===== src/rtl/slot_mask_decoder_pkg.sv =====
// Shared sizing, FSM state encoding and index-to-one-hot helper for the slot mask decoder.
package slot_mask_decoder_pkg;

  localparam int   SLOTS     = 5;
  localparam int   IDX_WIDTH = 3;
  localparam int   CNT_WIDTH = 3;
  localparam logic ACTIVE    = 1'b0;

  typedef enum logic {
    ST_IDLE   = 1'b0,
    ST_COMMIT = 1'b1
  } state_t;

  // Out-of-range indices decode to all zeros.
  function automatic logic [SLOTS-1:0] onehot(input logic [IDX_WIDTH-1:0] idx);
    logic [SLOTS-1:0] r;
    r = '0;
    for (int i = 0; i < SLOTS; i++) begin
      if (int'(idx) == i) r[i] = 1'b1;
    end
    return r;
  endfunction

endpackage


===== src/rtl/slot_mask_decoder_if.sv =====
// Request/response bundle between the object-slot allocator logic and the mask decoder.
interface slot_mask_decoder_if;
  import slot_mask_decoder_pkg::*;

  // A request transfers on a cycle where valid and ready are both high; ready depends only on
  // decoder state, never on valid, and a request not accepted is simply dropped by the decoder.
  logic                 set_valid;
  logic [IDX_WIDTH-1:0] set_idx;
  logic                 set_ready;
  logic                 clr_valid;
  logic [IDX_WIDTH-1:0] clr_idx;
  logic                 clr_ready;
  logic                 clr_all;
  logic                 frame_tick;
  logic [SLOTS-1:0]     free_mask;
  logic [SLOTS-1:0]     occ;
  logic [SLOTS-1:0]     spawn_pulse;
  logic [CNT_WIDTH-1:0] occ_count;
  logic                 err_range;
  logic                 err_dup;
  state_t               dbg_state;

  modport master (
    output set_valid, set_idx, clr_valid, clr_idx, clr_all, frame_tick,
    input  set_ready, clr_ready, free_mask, occ, spawn_pulse, occ_count,
    input  err_range, err_dup, dbg_state
  );

  modport slave (
    input  set_valid, set_idx, clr_valid, clr_idx, clr_all, frame_tick,
    output set_ready, clr_ready, free_mask, occ, spawn_pulse, occ_count,
    output err_range, err_dup, dbg_state
  );

endinterface


===== src/rtl/slot_idx_decoder.sv =====
// Combinational slot index to one-hot decode with a range flag.
module slot_idx_decoder
  import slot_mask_decoder_pkg::*;
(
  input  logic [IDX_WIDTH-1:0] idx,
  output logic [SLOTS-1:0]     oh,
  output logic                 in_range
);

  assign oh       = onehot(idx);
  assign in_range = (int'(idx) < SLOTS);

endmodule


===== src/rtl/slot_mask_decoder.sv =====
// Stages spawn/despawn requests per frame and commits them atomically on frame_tick,
// publishing the occupancy and free mask consumed by the slot priority encoder.
module slot_mask_decoder
  import slot_mask_decoder_pkg::*;
(
  input  logic                clk,
  input  logic                rst,
  slot_mask_decoder_if.slave  bus
);

  function automatic logic [CNT_WIDTH-1:0] popcount(input logic [SLOTS-1:0] v);
    logic [CNT_WIDTH-1:0] c;
    c = '0;
    for (int i = 0; i < SLOTS; i++) c = c + CNT_WIDTH'(v[i]);
    return c;
  endfunction

  state_t               state_q, state_d;
  logic [SLOTS-1:0]     occ_q, occ_d;
  logic [SLOTS-1:0]     pend_set_q, pend_set_d;
  logic [SLOTS-1:0]     pend_clr_q, pend_clr_d;
  logic [SLOTS-1:0]     spawn_q, spawn_d;
  logic [CNT_WIDTH-1:0] cnt_q, cnt_d;
  logic                 err_range_q, err_range_d;
  logic                 err_dup_q, err_dup_d;

  logic [SLOTS-1:0] set_oh, clr_oh, taken;
  logic             set_in_range, clr_in_range;
  logic             idle, set_acc, clr_acc, set_dup;

  slot_idx_decoder u_set_dec (.idx(bus.set_idx), .oh(set_oh), .in_range(set_in_range));
  slot_idx_decoder u_clr_dec (.idx(bus.clr_idx), .oh(clr_oh), .in_range(clr_in_range));

  assign idle    = (state_q == ST_IDLE);
  assign set_acc = bus.set_valid & idle;
  assign clr_acc = bus.clr_valid & idle;
  assign taken   = occ_q | pend_set_q;
  // A slot already staged for clearing may be re-requested; the clear still wins at commit.
  assign set_dup = |(set_oh & taken & ~pend_clr_q);

  always_comb begin
    state_d     = state_q;
    occ_d       = occ_q;
    pend_set_d  = pend_set_q;
    pend_clr_d  = pend_clr_q;
    spawn_d     = '0;
    cnt_d       = cnt_q;
    err_range_d = 1'b0;
    err_dup_d   = 1'b0;
    case (state_q)
      ST_IDLE: begin
        if (set_acc) begin
          if (!set_in_range)  err_range_d = 1'b1;
          else if (set_dup)   err_dup_d   = 1'b1;
          else                pend_set_d  = pend_set_q | set_oh;
        end
        if (clr_acc) begin
          if (!clr_in_range)  err_range_d = 1'b1;
          else                pend_clr_d  = pend_clr_d | clr_oh;
        end
        if (bus.clr_all)    pend_clr_d = '1;
        if (bus.frame_tick) state_d    = ST_COMMIT;
      end
      ST_COMMIT: begin
        occ_d      = (occ_q & ~pend_clr_q) | (pend_set_q & ~pend_clr_q);
        spawn_d    = pend_set_q & ~pend_clr_q & ~occ_q;
        cnt_d      = popcount(occ_d);
        pend_set_d = '0;
        pend_clr_d = '0;
        state_d    = ST_IDLE;
      end
      default: state_d = ST_IDLE;
    endcase
  end

  always_ff @(posedge clk) begin
    if (rst) begin
      state_q     <= ST_IDLE;
      occ_q       <= '0;
      pend_set_q  <= '0;
      pend_clr_q  <= '0;
      spawn_q     <= '0;
      cnt_q       <= '0;
      err_range_q <= 1'b0;
      err_dup_q   <= 1'b0;
    end else begin
      state_q     <= state_d;
      occ_q       <= occ_d;
      pend_set_q  <= pend_set_d;
      pend_clr_q  <= pend_clr_d;
      spawn_q     <= spawn_d;
      cnt_q       <= cnt_d;
      err_range_q <= err_range_d;
      err_dup_q   <= err_dup_d;
    end
  end

  assign bus.set_ready   = idle;
  assign bus.clr_ready   = idle;
  assign bus.free_mask   = (ACTIVE == 1'b1) ? ~taken : taken;
  assign bus.occ         = occ_q;
  assign bus.spawn_pulse = spawn_q;
  assign bus.occ_count   = cnt_q;
  assign bus.err_range   = err_range_q;
  assign bus.err_dup     = err_dup_q;
  assign bus.dbg_state   = state_q;

endmodule


===== src/flat_wrapper.sv =====
// flat-port wrapper written by rule: the top's interface ports become plain ports
module slot_mask_decoder_flat import slot_mask_decoder_pkg::*;
  (clk, rst, bus_set_valid, bus_set_idx, bus_clr_valid, bus_clr_idx, bus_clr_all, bus_frame_tick, bus_set_ready, bus_clr_ready, bus_free_mask, bus_occ, bus_spawn_pulse, bus_occ_count, bus_err_range, bus_err_dup, bus_dbg_state);
  slot_mask_decoder_if bus_i ();
  input  logic clk;
  input  logic rst;
  input wire logic [$bits(bus_i.set_valid)-1:0] bus_set_valid;
  input wire logic [$bits(bus_i.set_idx)-1:0] bus_set_idx;
  input wire logic [$bits(bus_i.clr_valid)-1:0] bus_clr_valid;
  input wire logic [$bits(bus_i.clr_idx)-1:0] bus_clr_idx;
  input wire logic [$bits(bus_i.clr_all)-1:0] bus_clr_all;
  input wire logic [$bits(bus_i.frame_tick)-1:0] bus_frame_tick;
  output wire logic [$bits(bus_i.set_ready)-1:0] bus_set_ready;
  output wire logic [$bits(bus_i.clr_ready)-1:0] bus_clr_ready;
  output wire logic [$bits(bus_i.free_mask)-1:0] bus_free_mask;
  output wire logic [$bits(bus_i.occ)-1:0] bus_occ;
  output wire logic [$bits(bus_i.spawn_pulse)-1:0] bus_spawn_pulse;
  output wire logic [$bits(bus_i.occ_count)-1:0] bus_occ_count;
  output wire logic [$bits(bus_i.err_range)-1:0] bus_err_range;
  output wire logic [$bits(bus_i.err_dup)-1:0] bus_err_dup;
  output wire logic [$bits(bus_i.dbg_state)-1:0] bus_dbg_state;
  assign bus_i.set_valid = bus_set_valid;
  assign bus_i.set_idx = bus_set_idx;
  assign bus_i.clr_valid = bus_clr_valid;
  assign bus_i.clr_idx = bus_clr_idx;
  assign bus_i.clr_all = bus_clr_all;
  assign bus_i.frame_tick = bus_frame_tick;
  assign bus_set_ready = bus_i.set_ready;
  assign bus_clr_ready = bus_i.clr_ready;
  assign bus_free_mask = bus_i.free_mask;
  assign bus_occ = bus_i.occ;
  assign bus_spawn_pulse = bus_i.spawn_pulse;
  assign bus_occ_count = bus_i.occ_count;
  assign bus_err_range = bus_i.err_range;
  assign bus_err_dup = bus_i.err_dup;
  assign bus_dbg_state = bus_i.dbg_state;
  slot_mask_decoder u_core (.clk(clk), .rst(rst), .bus(bus_i));
endmodule

===== config.mk =====
export PLATFORM = asap7
export DESIGN_NAME = slot_mask_decoder_flat
export DESIGN_NICKNAME = d
export VERILOG_FILES = /design/src/rtl/slot_mask_decoder_pkg.sv /design/src/rtl/slot_mask_decoder_if.sv /design/src/rtl/slot_idx_decoder.sv /design/src/rtl/slot_mask_decoder.sv /design/src/flat_wrapper.sv
export SDC_FILE = /design/constraint.sdc
export NUM_CORES = 1
export LEC_CHECK = 0
export CORE_MARGIN = 2
export CORE_UTILIZATION = 30
export CORNER = BC
export CTS_CLUSTER_SIZE = 16
export DETAILED_ROUTE_END_ITERATION = 10
export DONT_BUFFER_PORTS = 1
export SYNTH_ARGS = -nofsm -noshare
export SYNTH_HDL_FRONTEND = slang
export SYNTH_SLANG_ARGS = --single-unit

===== constraint.sdc =====
# times in ps, capacitances in fF
create_clock -name clk -period 660 [get_ports clk]
set_input_delay 66 -clock clk [delete_from_list [all_inputs] [get_ports clk]]
set_output_delay 66 -clock clk [all_outputs]
set_load 1 [all_outputs]

**Word-level counts from Yosys, hierarchy flattened**

Index checks and enable logic that the tools add are counted.

- Output and inout port bits: 23
- Bits in registers: 26
- Input port bits: 12

- Equal/unequal tests: 13
- Bitwise gates (word level): 16
- Reduce and logical (&&, ||, !) cells: 8
- Add/subtract/negate cells: 4
- Order comparisons: 2
- Muxes and demuxes: 25

Operator list:

| operator | number |
|---|---|
| $mux 5 | 6 |
| $and 5x5->5 | 5 |
| $or 5x5->5 | 4 |
| $pmux 5 s2 | 2 |
| $eq 3x3->1 const B | 6 |
| $mux 1 | 16 |
| $not 5->5 | 2 |
| $add 3x1->3 | 3 |
| $eq 3x2->1 const B | 2 |
| $logic_not 3->1 | 2 |
| $lt 3x3->1 const B | 2 |
| $reduce_or 5->1 | 1 |
| $ne 2x2->1 const B | 2 |
| $reduce_or 2->1 | 2 |
| $reduce_or 4->1 | 1 |
| $ne 3x2->1 const B | 1 |
| $ne 3x3->1 const B | 1 |
| $not 1->1 | 3 |
| $reduce_and 3->1 | 1 |
| $add 1x1->2 | 1 |
| $and 1x1->1 | 2 |
| $ne 2x1->1 const B | 1 |
| $pmux 1 s2 | 1 |
| $reduce_and 2->1 | 1 |

**Longest topological paths before layout**

Gate-level depths: netlist (run 1).

- Word-level depth: 9
- Depth in mapped cells: 9
- Mapped depth without buffers: 9

**By module**

A second synthesis (run 1) with hierarchy kept.

- Cells, all modules: 147
- Area total of the unflattened synthesis: 17.919 µm²

By module, submodules not included:

| module | cells an instance | instances | area an instance (µm²) | sequential area each (µm²) |
|---|---|---|---|---|
| slot_mask_decoder | 127 | 1 | 16.257 | 7.582 |
| slot_idx_decoder | 10 | 2 | 0.831 | 0.000 |

**Least setup slack after synthesis (run 1)**

No wires, ideal clock.

- Path kind: register -> register
- From: register u_core.pend_set_q[1]
- To: register u_core.cnt_q[1] (netlist: u_core.bus.occ_count[1])
- Library setup time: 15.2 ps
- Clock period less this slack: 249.1 ps
- Path slack: 410.9 ps
- Arrival time: 233.9 ps
- Buffers on the path: 0
- Cell stages (with the launch flop): 10
- Data required time: 644.8 ps
- Cells stage by stage: DFFHQNx1 -> NAND2x1 -> AND2x2 -> XNOR2x2 -> FAx1 -> INVx1 -> AND3x1 -> FAx1 -> NAND2x1 -> OA211x2

- Cells in the longest elaborated chain, start to end: 6

RTL lines:

| element | RTL line | text |
|---|---|---|
| from (decl) | slot_mask_decoder.sv:20 | `logic [SLOTS-1:0] pend_set_q, pend_set_d;` |
| from (signal assigned) | slot_mask_decoder.sv:89 | `pend_set_q <= pend_set_d;` |
| $and 5x5->5 | slot_mask_decoder.sv:65 | `occ_d = (occ_q & ~pend_clr_q) \| (pend_set_q & ~pend_clr_q);` |
| $or 5x5->5 | slot_mask_decoder.sv:65 |  |
| $add 1x1->2 | slot_mask_decoder.sv:14 | `for (int i = 0; i < SLOTS; i++) c = c + CNT_WIDTH'(v[i]);` |
| $add 3x1->3 (3 in a row) | slot_mask_decoder.sv:14 |  |
| to (signal assigned) | slot_mask_decoder.sv:92 | `cnt_q <= cnt_d;` |
| to (decl) | slot_mask_decoder.sv:23 | `logic [CNT_WIDTH-1:0] cnt_q, cnt_d;` |

No other way between the ends.
A chain may end at the register's enable or synchronous reset.

**Worst setup path after layout (run 1)**

Same ends and word-level chain as after synthesis.

==> flow_summary.yaml, run 1 <==
clock_network:
  cts.path.max_buffers: 2
  clk_pin_slew_worst_paths_ps: 34
  cts_tree: "done"
  clockRootBuffer: "BUFx2"
  htreeDepth: 1
  clock_latency_ps: 39
  cts_setup_buffers: 0
  cts_sinks: 26
  ctsHoldBuffers: 0
  ctsResizeCount: 0
  cts_buffers: 3
worst_hold_path:
  min_path_cells: 1
  hp-start: "rst"
  hold_class: "input pin to register"
  whs_endpoint: "u_core.bus.occ_count[0]$_SDFFE_PP0P_"
logic_synthesis:
  yosys_warnings: 1
  syn-cell-area_um2: 17.73
  ys_seq_area_share_pct: 42.76
  netlist_top_cells_area: "DFFHQNx1 43%, INVx1 7.2%, AND2x2 6.4%"
  synth_cell_types: 28
  netlist_top_cells_count: "29 x INVx1, 26 x DFFHQNx1, 13 x AND2x2, 13 x NAND2x1"
  synthDominantCellAreaShare_pct: 42.76
  synth_nets: 153
  syn_area_per_cell_um2: 0.1275
  synth.most_common_cell: "INVx1"
  yosys_register_bits: 26
  ys.flop_type: "DFFHQNx1"
  synthArstFlopShare_pct: 0
  yosysTopAreaCell: "DFFHQNx1"
  syn-instance-count: 139
worst_setup_path:
  required_ps: 690
  worstPathMaxFanout: 3
  arrival_ps: 291
  reg2reg_from: "u_core.pend_set_q[1]$_SDFFE_PP0P_"
  r2r_cells: 9
  r2r-end: "u_core.bus.occ_count[1]$_SDFFE_PP0P_"
  worst-r2r-setup-slack_ps: 398
  critPathKind: "register to register"
  start_kind: "register"
  cp-end-kind: "register"
place:
  gp_congestion: 0.5289
  post_dp_cell_area_um2: 19.09
  numPortBuffers: 0
  hpwl_um: 299.5
  placedCellCount: 191
run_status:
  outcome: "completed"
timing:
  hold_viol: 0
  slew_headroom_pct: 76.07
  clock-skew-final_ps: 3.905
  slew_viol_final: 0
  min_period_ps: 261.6
  fin_crit_sh_pct: 39.64
  setup_viol: 0
  rsz0062_at_grt: "no"
  tightestPinTransition_ps: 76.59
  fin_setup_tns_ps: 0
  max_freq_mhz: 3822
die:
  pin_count: 35
  die_x_um: 11.69
  core_um2: 55.51
  fp-row-count: 27
  initial_core_util_pct: 31.94
  die_h_um: 11.69
  die_area_um2: 136.6
finish:
  fin_cells: 195
  drive_above_1_share_pct: 21.28
  fin_nets: 156
  area_growth_syn_to_layout_pct: 9.294
  n_antenna_cell: 0
  final_area_um2: 19.38
route:
  vias: 1160
  first_pass_iters: 3
  vias_per_cell: 5.949
  drtIter0Drc: 11
  wl_um: 362
  routedWlPerCell_um: 1.856
  ant_nets: 0
  drc: 0
power_and_ir_drop:
  ir_drop_v: 0.001071
  p_leak_nw: 11.24
  p_per_area_mw_per_mm2: 5213
global_routing:
  grt_overflow: 0
  grt_pass1_vias: 1117
  grt_usage_pct: 3.287
  grt_max_degree: 16
  grt_first_pass_wirelength_um: 567
flow_run:
  max-cap-violations: 0
-- where the power goes --
part	total (mW)	internal (mW)	switching, mW	leakage (nW)
clock network	0.0263	0.00718	0.0191	0.179
registers	0.0637	0.0613	0.00241	4.25
logic	0.0110	0.00485	0.00610	6.81
-- cell families after synthesis --
logic type | synth area share (%)
simple gates | 27.47
buf+inv | 8.799
compound gates | 17.76
flops | 42.76
fa+ha+maj | 2.303
xor+xnor | 0.9046
-- cell usage in the layout (no fill, tap or decap), drive strengths merged, types with 2 or more instances in the layout --
master,count
INV,31
OR4,3
AND2,14
OA21,3
AOI21,5
FA,2
BUF,3
AO22,2
AO32,6
AO21,2
DFFHQN,26
AND4,6
AND3,6
OR3,4
OA211,3
NOR2,3
OAI22,3
NAND2,14
-- final cells by class --
type	instances	area, µm²
inverter	30	1.341
sequential	26	7.582
fill	285	36.13
multi-input combinational	81	8.588
clock inverter	1	0.07290
tap	54	1.575
clock buffer	3	0.2187
-- state kept, by name, indices dropped and copies added (netlist names) --
register,count
u_core.bus.err_range,1
u_core.bus.err_dup,1
u_core.pend_clr_q,5
u_core.pend_set_q,5
u_core.bus.occ_count,3
u_core.bus.occ,5
u_core.bus.spawn_pulse,5
u_core.bus.dbg_state,1
-- routing by layer --
metal	global-route usage (%)	wire (µm)
M2	6.549	140
M3	5.740	150
M4	2.906	55
M5	1.055	15
M6	0	0
M7	0	0
-- worst max-delay path by stage --
stage | start | endpoint | depth (start not counted)
2_1_floorplan | u_core.pend_set_q[1]$_SDFFE_PP0P_ | u_core.bus.occ_count[1]$_SDFFE_PP0P_ | 9
3_3_place_gp | u_core.pend_set_q[1]$_SDFFE_PP0P_ | u_core.bus.occ_count[1]$_SDFFE_PP0P_ | 9
3_5_place_dp | u_core.pend_set_q[1]$_SDFFE_PP0P_ | u_core.bus.occ_count[1]$_SDFFE_PP0P_ | 9
4_1_cts | u_core.pend_set_q[1]$_SDFFE_PP0P_ | u_core.bus.occ_count[1]$_SDFFE_PP0P_ | 9
5_1_grt | u_core.pend_set_q[1]$_SDFFE_PP0P_ | u_core.bus.occ_count[1]$_SDFFE_PP0P_ | 9
6_report | u_core.pend_set_q[1]$_SDFFE_PP0P_ | u_core.bus.occ_count[1]$_SDFFE_PP0P_ | 9
-- worst max-delay path: stages, from the launching register on --
cell and delay [ps]:
DFFHQNx1 49, NAND2x1 20, AND2x2 21, XNOR2x2 27
FAx1 27, INVx1 14, AND3x1 26, FAx1 37
NAND2x1 11, OA211x2 20
-- stage by stage --
| step | setup slack [ps] | utilization [%] | hold WS (ps) | power, mW |
|---|---|---|---|---|
| detailed placement | 399.2 | 34.38 | 39.21 | 0.07710 |
| global route | 391.5 | 34.91 | 16.17 | 0.1041 |
| finish | 398.4 | 34.91 | 18.12 | 0.1010 |
| global placement | 401.4 | 34.38 | 38.99 | 0.07699 |
| CTS | 396.2 | 34.91 | 17.65 | 0.1017 |
| floorplan | 410.9 | - | 38.15 | 0.07608 |
Note: power is estimated with default switching activity, not from simulation.
==> inputs of run 2 (changes only) <==
Clock period 660 ps to 230 ps, I/O delays scaled along.
==> run 2 against run 1 <==
  * The flow now finishes with violations (negative setup slack)
  * Global-route usage up 0.28 points
  * Clock skew down 0.68 ps
  * Wire length up 10%
  * Cell count rose by 16%
  * Register-to-register slack got worse by 410 ps
  * Clock power grew to 3.0 times the previous value
  * Count of clock-buffer cells in the layout is 1 higher
  * Worst setup slack worse by 410 ps
  * Critical path depth is the same
==> flow_summary.yaml, run 2 (synthesis gave the netlist of run 1 again) <==
run_status:
  outcome: "finished, violations left"
  violations: "negative setup slack"
timing:
  clock-skew-final_ps: 3.220
  setup_viol: 1
  rsz0062_at_grt: "yes"
  fin_crit_sh_pct: 104.9
  slew_viol_final: 0
  min_period_ps: 241.4
  hold_viol: 0
  setup_slack_ps: -11.36
  fin_setup_tns_ps: -11.36
  max_freq_mhz: 4143
  hold_slack_ps: 1.470
  slew_headroom_pct: 76.28
  tightestPinTransition_ps: 75.91
route:
  vias: 1306
  first_pass_iters: 4
  drc: 0
  vias_per_cell: 5.753
  drtIter0Drc: 12
  ant_nets: 0
  routedWlPerCell_um: 1.758
  wl_um: 399
clock_network:
  clk_pin_slew_worst_paths_ps: 31
  htreeDepth: 1
  clock_latency_ps: 37
  cts_tree: "done"
  cts.path.max_buffers: 2
  cts_buffers: 3
  cts_sinks: 26
  clockRootBuffer: "BUFx2"
worst_setup_path:
  start_kind: "register"
  cp_top_family: "simple AND/OR/NAND/NOR gates"
  cp_cell_sequence: "NAND2x1 > AND2x2 > XNOR2x2 > FAx1 > INVx1 > AND3x2 > FAx1 > NAND2x1 > OA211x2"
  cp-end-kind: "register"
  r2r-end: "u_core.bus.occ_count[1]$_SDFFE_PP0P_"
  critPathKind: "register to register"
  required_ps: 262
  arrival_ps: 273
  r2r_cells: 9
  reg2reg_from: "u_core.bus.occ[1]$_SDFFE_PP0P_"
  worstPathMaxFanout: 3
  worst-r2r-setup-slack_ps: -11
  critPathSlowestCell: "DFFHQNx1"
  max_stage_delay_ps: 47
  crit_buf_inv: 1
finish:
  regArea_um2: 7.582
  fin_nets: 188
  final_cell_mix: "29 x INVx1, 26 x DFFHQNx1, 21 x BUFx2, 14 x BUFx3"
  fill_cells: 288
  final_area_um2: 21.97
  drive_above_1_share_pct: 36.42
  multi_input_area_um2: 8.602
  fin_util_pct: 39.59
  final_common_cell: "INVx1"
  area_growth_syn_to_layout_pct: 23.93
  n_antenna_cell: 0
worst_hold_path:
  hp-start: "bus_set_idx[1]"
  hold_class: "input pin to register"
  min_path_cells: 3
  whs_endpoint: "u_core.pend_set_q[1]$_SDFFE_PP0P_"
global_routing:
  grt_overflow: 0
  grt_pass1_vias: 1261
  grt_usage_pct: 3.566
  grt_max_degree: 15
  grt_first_pass_wirelength_um: 622
die:
  initial_core_util_pct: 31.94
  pin_count: 35
  die_x_um: 11.69
  die_h_um: 11.69
  fp-row-count: 27
  core_um2: 55.51
  die_area_um2: 136.6
place:
  post_dp_cell_area_um2: 20.15
  numPortBuffers: 0
  hpwl_um: 317.4
  gp_congestion: 0.5146
flow_run:
  max-cap-violations: 0
power_and_ir_drop:
  finalPower_mw: 0.3061
  p_per_area_mw_per_mm2: 13930
  ir_drop_v: 0.002985
  p_leak_nw: 13.83
run 2: cell count changes in the layout (fill, tap and decap cells not counted), sizes merged:
cell,previous run,this run
BUF,3,36
INV,31,30
run 2: what timing repair did:
item	CTS	global route
setup buffers	2	0
gates resized for setup	0	0
hold endpoints to repair	11	0
setup endpoints to repair	1	1
pin swaps	4	0
hold buffers	18	0
run 2: stage by stage:
| step | cells | setup WS [ps] |
|---|---|---|
| 5_1_grt | 227 | -20.65 |
| 6_report | 227 | -11.36 |
| 4_1_cts | 227 | -12.80 |
| 3_3_place_gp | 203 | -12.80 |
| 3_5_place_dp | 203 | -15.93 |
| 2_1_floorplan | 139 | -15.69 |
run 2: how the worst max path moves through the flow:
stage | start | end | slack, ps | depth (start not counted)
after floorplan | u_core.pend_set_q[1]$_SDFFE_PP0P_ | u_core.bus.occ_count[1]$_SDFFE_PP0P_ | -16 | 9
after global placement | u_core.bus.occ[1]$_SDFFE_PP0P_ | u_core.bus.occ_count[1]$_SDFFE_PP0P_ | -13 | 9
after detailed placement | u_core.bus.occ[1]$_SDFFE_PP0P_ | u_core.bus.occ_count[1]$_SDFFE_PP0P_ | -16 | 9
after CTS | u_core.bus.occ[1]$_SDFFE_PP0P_ | u_core.bus.occ_count[1]$_SDFFE_PP0P_ | -13 | 9
after global routing | u_core.bus.occ[1]$_SDFFE_PP0P_ | u_core.bus.occ_count[1]$_SDFFE_PP0P_ | -21 | 9
final | u_core.bus.occ[1]$_SDFFE_PP0P_ | u_core.bus.occ_count[1]$_SDFFE_PP0P_ | -11 | 9
run 2: worst reg2reg max path, stage delays in order, from the launching register on:
cell and delay (ps):
DFFHQNx1 47, NAND2x1 14, AND2x2 18, XNOR2x2 27, FAx1 29, INVx1 12
AND3x2 25, FAx1 35, NAND2x1 10, OA211x2 20
run 2: cell type report:
type	count	share of cell area (%)
Timing Repair Buffer	32	11.55
Clock buffer	4	1.526
Sequential cell	26	34.51
Tap cell	54	7.167
Multi-Input combinational cell	81	39.15
Inverter	30	6.105
run 2: layer usage:
metal	GRT usage [%]	vias up	wire [µm]
M7	0	-	0
M3	7.164	70	184
M6	0	0	0
M2	6.386	684	141
M4	2.730	25	48
M1	-	527	-
M5	1.146	0	24
run 2: power breakdown:
group	leakage [nW]	total [mW]	switching (mW)	internal, mW
registers	4.25	0.181	0.00539	0.176
logic	9.37	0.0455	0.0228	0.0227
clock network	0.217	0.0794	0.0511	0.0283
==> inputs of run 3 (changes only) <==
Settings changed: CTS_CLUSTER_DIAMETER from default to 40, SKIP_CTS_REPAIR_TIMING from default to 1.
==> run 3 against run 2 <==
  * The run still ends with negative setup slack unresolved
  * Maximum frequency fell by 0.58%
  * Power barely moved
  * Core utilization fell by 0.13 points
  * Cell area fell by 0.33%
  * Largest cell class unchanged
  * Largest power group unchanged
==> flow_summary.yaml, run 3 (synthesis gave the netlist of run 1 again) <==
run_status:
  outcome: "finished, violations left"
  violations: "negative setup slack"
route:
  dr.max_layer_used: "M5"
  first_pass_iters: 4
  ant_nets: 0
  wl_um: 400
  vias_per_cell: 5.761
  vias: 1302
  wirelength_m2_um: 140
  drtIter0Drc: 21
  drc: 0
  routedWlPerCell_um: 1.770
  wl_m4_um: 49
  m3_length_um: 187
global_routing:
  grt_first_pass_wirelength_um: 573
  grt_max_degree: 15
  grt_usage_pct: 3.332
  grt_overflow: 0
  grt_pass1_vias: 1173
die:
  die_x_um: 11.69
  pin_count: 35
  fp-row-count: 27
  die_h_um: 11.69
  die_area_um2: 136.6
  initial_core_util_pct: 31.94
  core_um2: 55.51
timing:
  fin_setup_tns_ps: -12.77
  slew_headroom_pct: 76.48
  hold_viol: 0
  fin_crit_sh_pct: 105.6
  slew_viol_final: 0
  clock-skew-final_ps: 3.194
  max_freq_mhz: 4119
  tightestPinTransition_ps: 75.26
  hold_slack_ps: 0.7358
  setup_viol: 1
  min_period_ps: 242.8
  setup_slack_ps: -12.77
  rsz0062_at_grt: "yes"
worst_setup_path:
  reg2reg_from: "u_core.bus.occ[1]$_SDFFE_PP0P_"
  max_stage_delay_ps: 47
  worst-r2r-setup-slack_ps: -13
  required_ps: 262
  cp_cell_sequence: "NAND2x1 > AND2x2 > XNOR2x2 > FAx1 > INVx1 > AND3x2 > FAx1 > NAND2x1 > OA211x2"
  start_kind: "register"
  arrival_ps: 275
  crit_buf_inv: 1
  critPathSlowestCell: "DFFHQNx1"
  r2r_cells: 9
  r2r-end: "u_core.bus.occ_count[1]$_SDFFE_PP0P_"
  critPathKind: "register to register"
  cp-end-kind: "register"
  cp_top_family: "simple AND/OR/NAND/NOR gates"
  worstPathMaxFanout: 3
worst_hold_path:
  hp-start: "bus_set_idx[1]"
  hold_class: "input pin to register"
  min_path_cells: 3
  whs_endpoint: "u_core.pend_set_q[0]$_SDFFE_PP0P_"
place:
  numPortBuffers: 0
  gp_congestion: 0.5146
  hpwl_um: 317.4
clock_network:
  cts_tree: "done"
  cts.path.max_buffers: 2
  cts_buffers: 3
  clock_latency_ps: 37
  htreeDepth: 1
  cts_sinks: 26
  clockRootBuffer: "BUFx2"
  clk_pin_slew_worst_paths_ps: 32
power_and_ir_drop:
  pwr-share-seq_pct: 59.2
  switching_share_pct: 25.94
  p_switching_mw: 0.07943
  p_leak_nw: 13.77
  p_int_mw: 0.2267
  p_clk_share_pct: 26.0
  combPwrFrac_pct: 14.8
  ir_drop_v: 0.002953
  p_per_area_mw_per_mm2: 13980
finish:
  final_cell_mix: "29 x INVx1, 26 x DFFHQNx1, 20 x BUFx2, 14 x BUFx3"
  fin_nets: 187
  final_common_cell: "INVx1"
  fill_cells: 292
  n_antenna_cell: 0
  drive_above_1_share_pct: 36.05
  area_growth_syn_to_layout_pct: 23.52
flow_run:
  max-cap-violations: 0
==> run 3: changes by cell type in the layout (fill, tap and decap cells not counted) <==
| cell | delta |
|---|---|
| BUFx2 | -1 |
==> run 3: final cells by class <==
| type | instances | area [µm²] | area share [%] |
|---|---|---|---|
| sequential | 26 | 7.582 | 34.62 |
| timing repair buffer | 31 | 2.464 | 11.25 |
| tap | 54 | 1.575 | 7.190 |
| inverter | 30 | 1.341 | 6.125 |
| multi-input combinational | 81 | 8.602 | 39.28 |
| clock buffer | 4 | 0.3353 | 1.531 |
==> run 3: per-stage QoR <==
| stage | worst slack, ps | cell area, µm² | util [%] | total power [mW] | cells |
|---|---|---|---|---|---|
| after floorplan | -15.69 | 17.74 | - | 0.2183 | 139 |
| after global placement | -12.80 | 20.15 | 36.30 | 0.2260 | 203 |
| after detailed placement | -15.93 | 20.15 | 36.30 | 0.2262 | 203 |
| after CTS | -14.91 | 20.48 | 36.91 | 0.3009 | 207 |
| after global routing | -21.29 | 21.90 | 39.45 | 0.3142 | 226 |
| final | -12.77 | 21.90 | 39.45 | 0.3062 | 226 |
==> run 3: tightest hold or removal path, cell delays in order <==
cell	delay [ps]
OR4x1	10
BUFx2	12
OAI22x1	6
==> run 3: power groups by stage <==
stage          Sequential, mW  Clock (mW)  Combinational, mW
3_5_place_dp            0.188           0             0.0384
2_1_floorplan           0.187           0             0.0310
3_3_place_gp            0.188           0             0.0381
5_1_grt                 0.182      0.0847             0.0477
6_report                0.181      0.0796             0.0454
4_1_cts                 0.181      0.0810             0.0385
==> run 3: worst max-delay path by stage <==
stage / endpoint / depth (start not counted) / from
4_1_cts: u_core.bus.occ_count[1]$_SDFFE_PP0P_ / 9 / u_core.bus.occ[1]$_SDFFE_PP0P_
5_1_grt: u_core.bus.occ_count[1]$_SDFFE_PP0P_ / 9 / u_core.bus.occ[1]$_SDFFE_PP0P_
6_report: u_core.bus.occ_count[1]$_SDFFE_PP0P_ / 9 / u_core.bus.occ[1]$_SDFFE_PP0P_
3_3_place_gp: u_core.bus.occ_count[1]$_SDFFE_PP0P_ / 9 / u_core.bus.occ[1]$_SDFFE_PP0P_
2_1_floorplan: u_core.bus.occ_count[1]$_SDFFE_PP0P_ / 9 / u_core.pend_set_q[1]$_SDFFE_PP0P_
3_5_place_dp: u_core.bus.occ_count[1]$_SDFFE_PP0P_ / 9 / u_core.bus.occ[1]$_SDFFE_PP0P_
==> run 3: layer usage <==
metal,track usage [%],vias to the layer above
M1,-,525
M2,5.925,674
M3,6.296,78
M4,2.847,25
M5,1.357,0
M6,0,0
M7,0,-
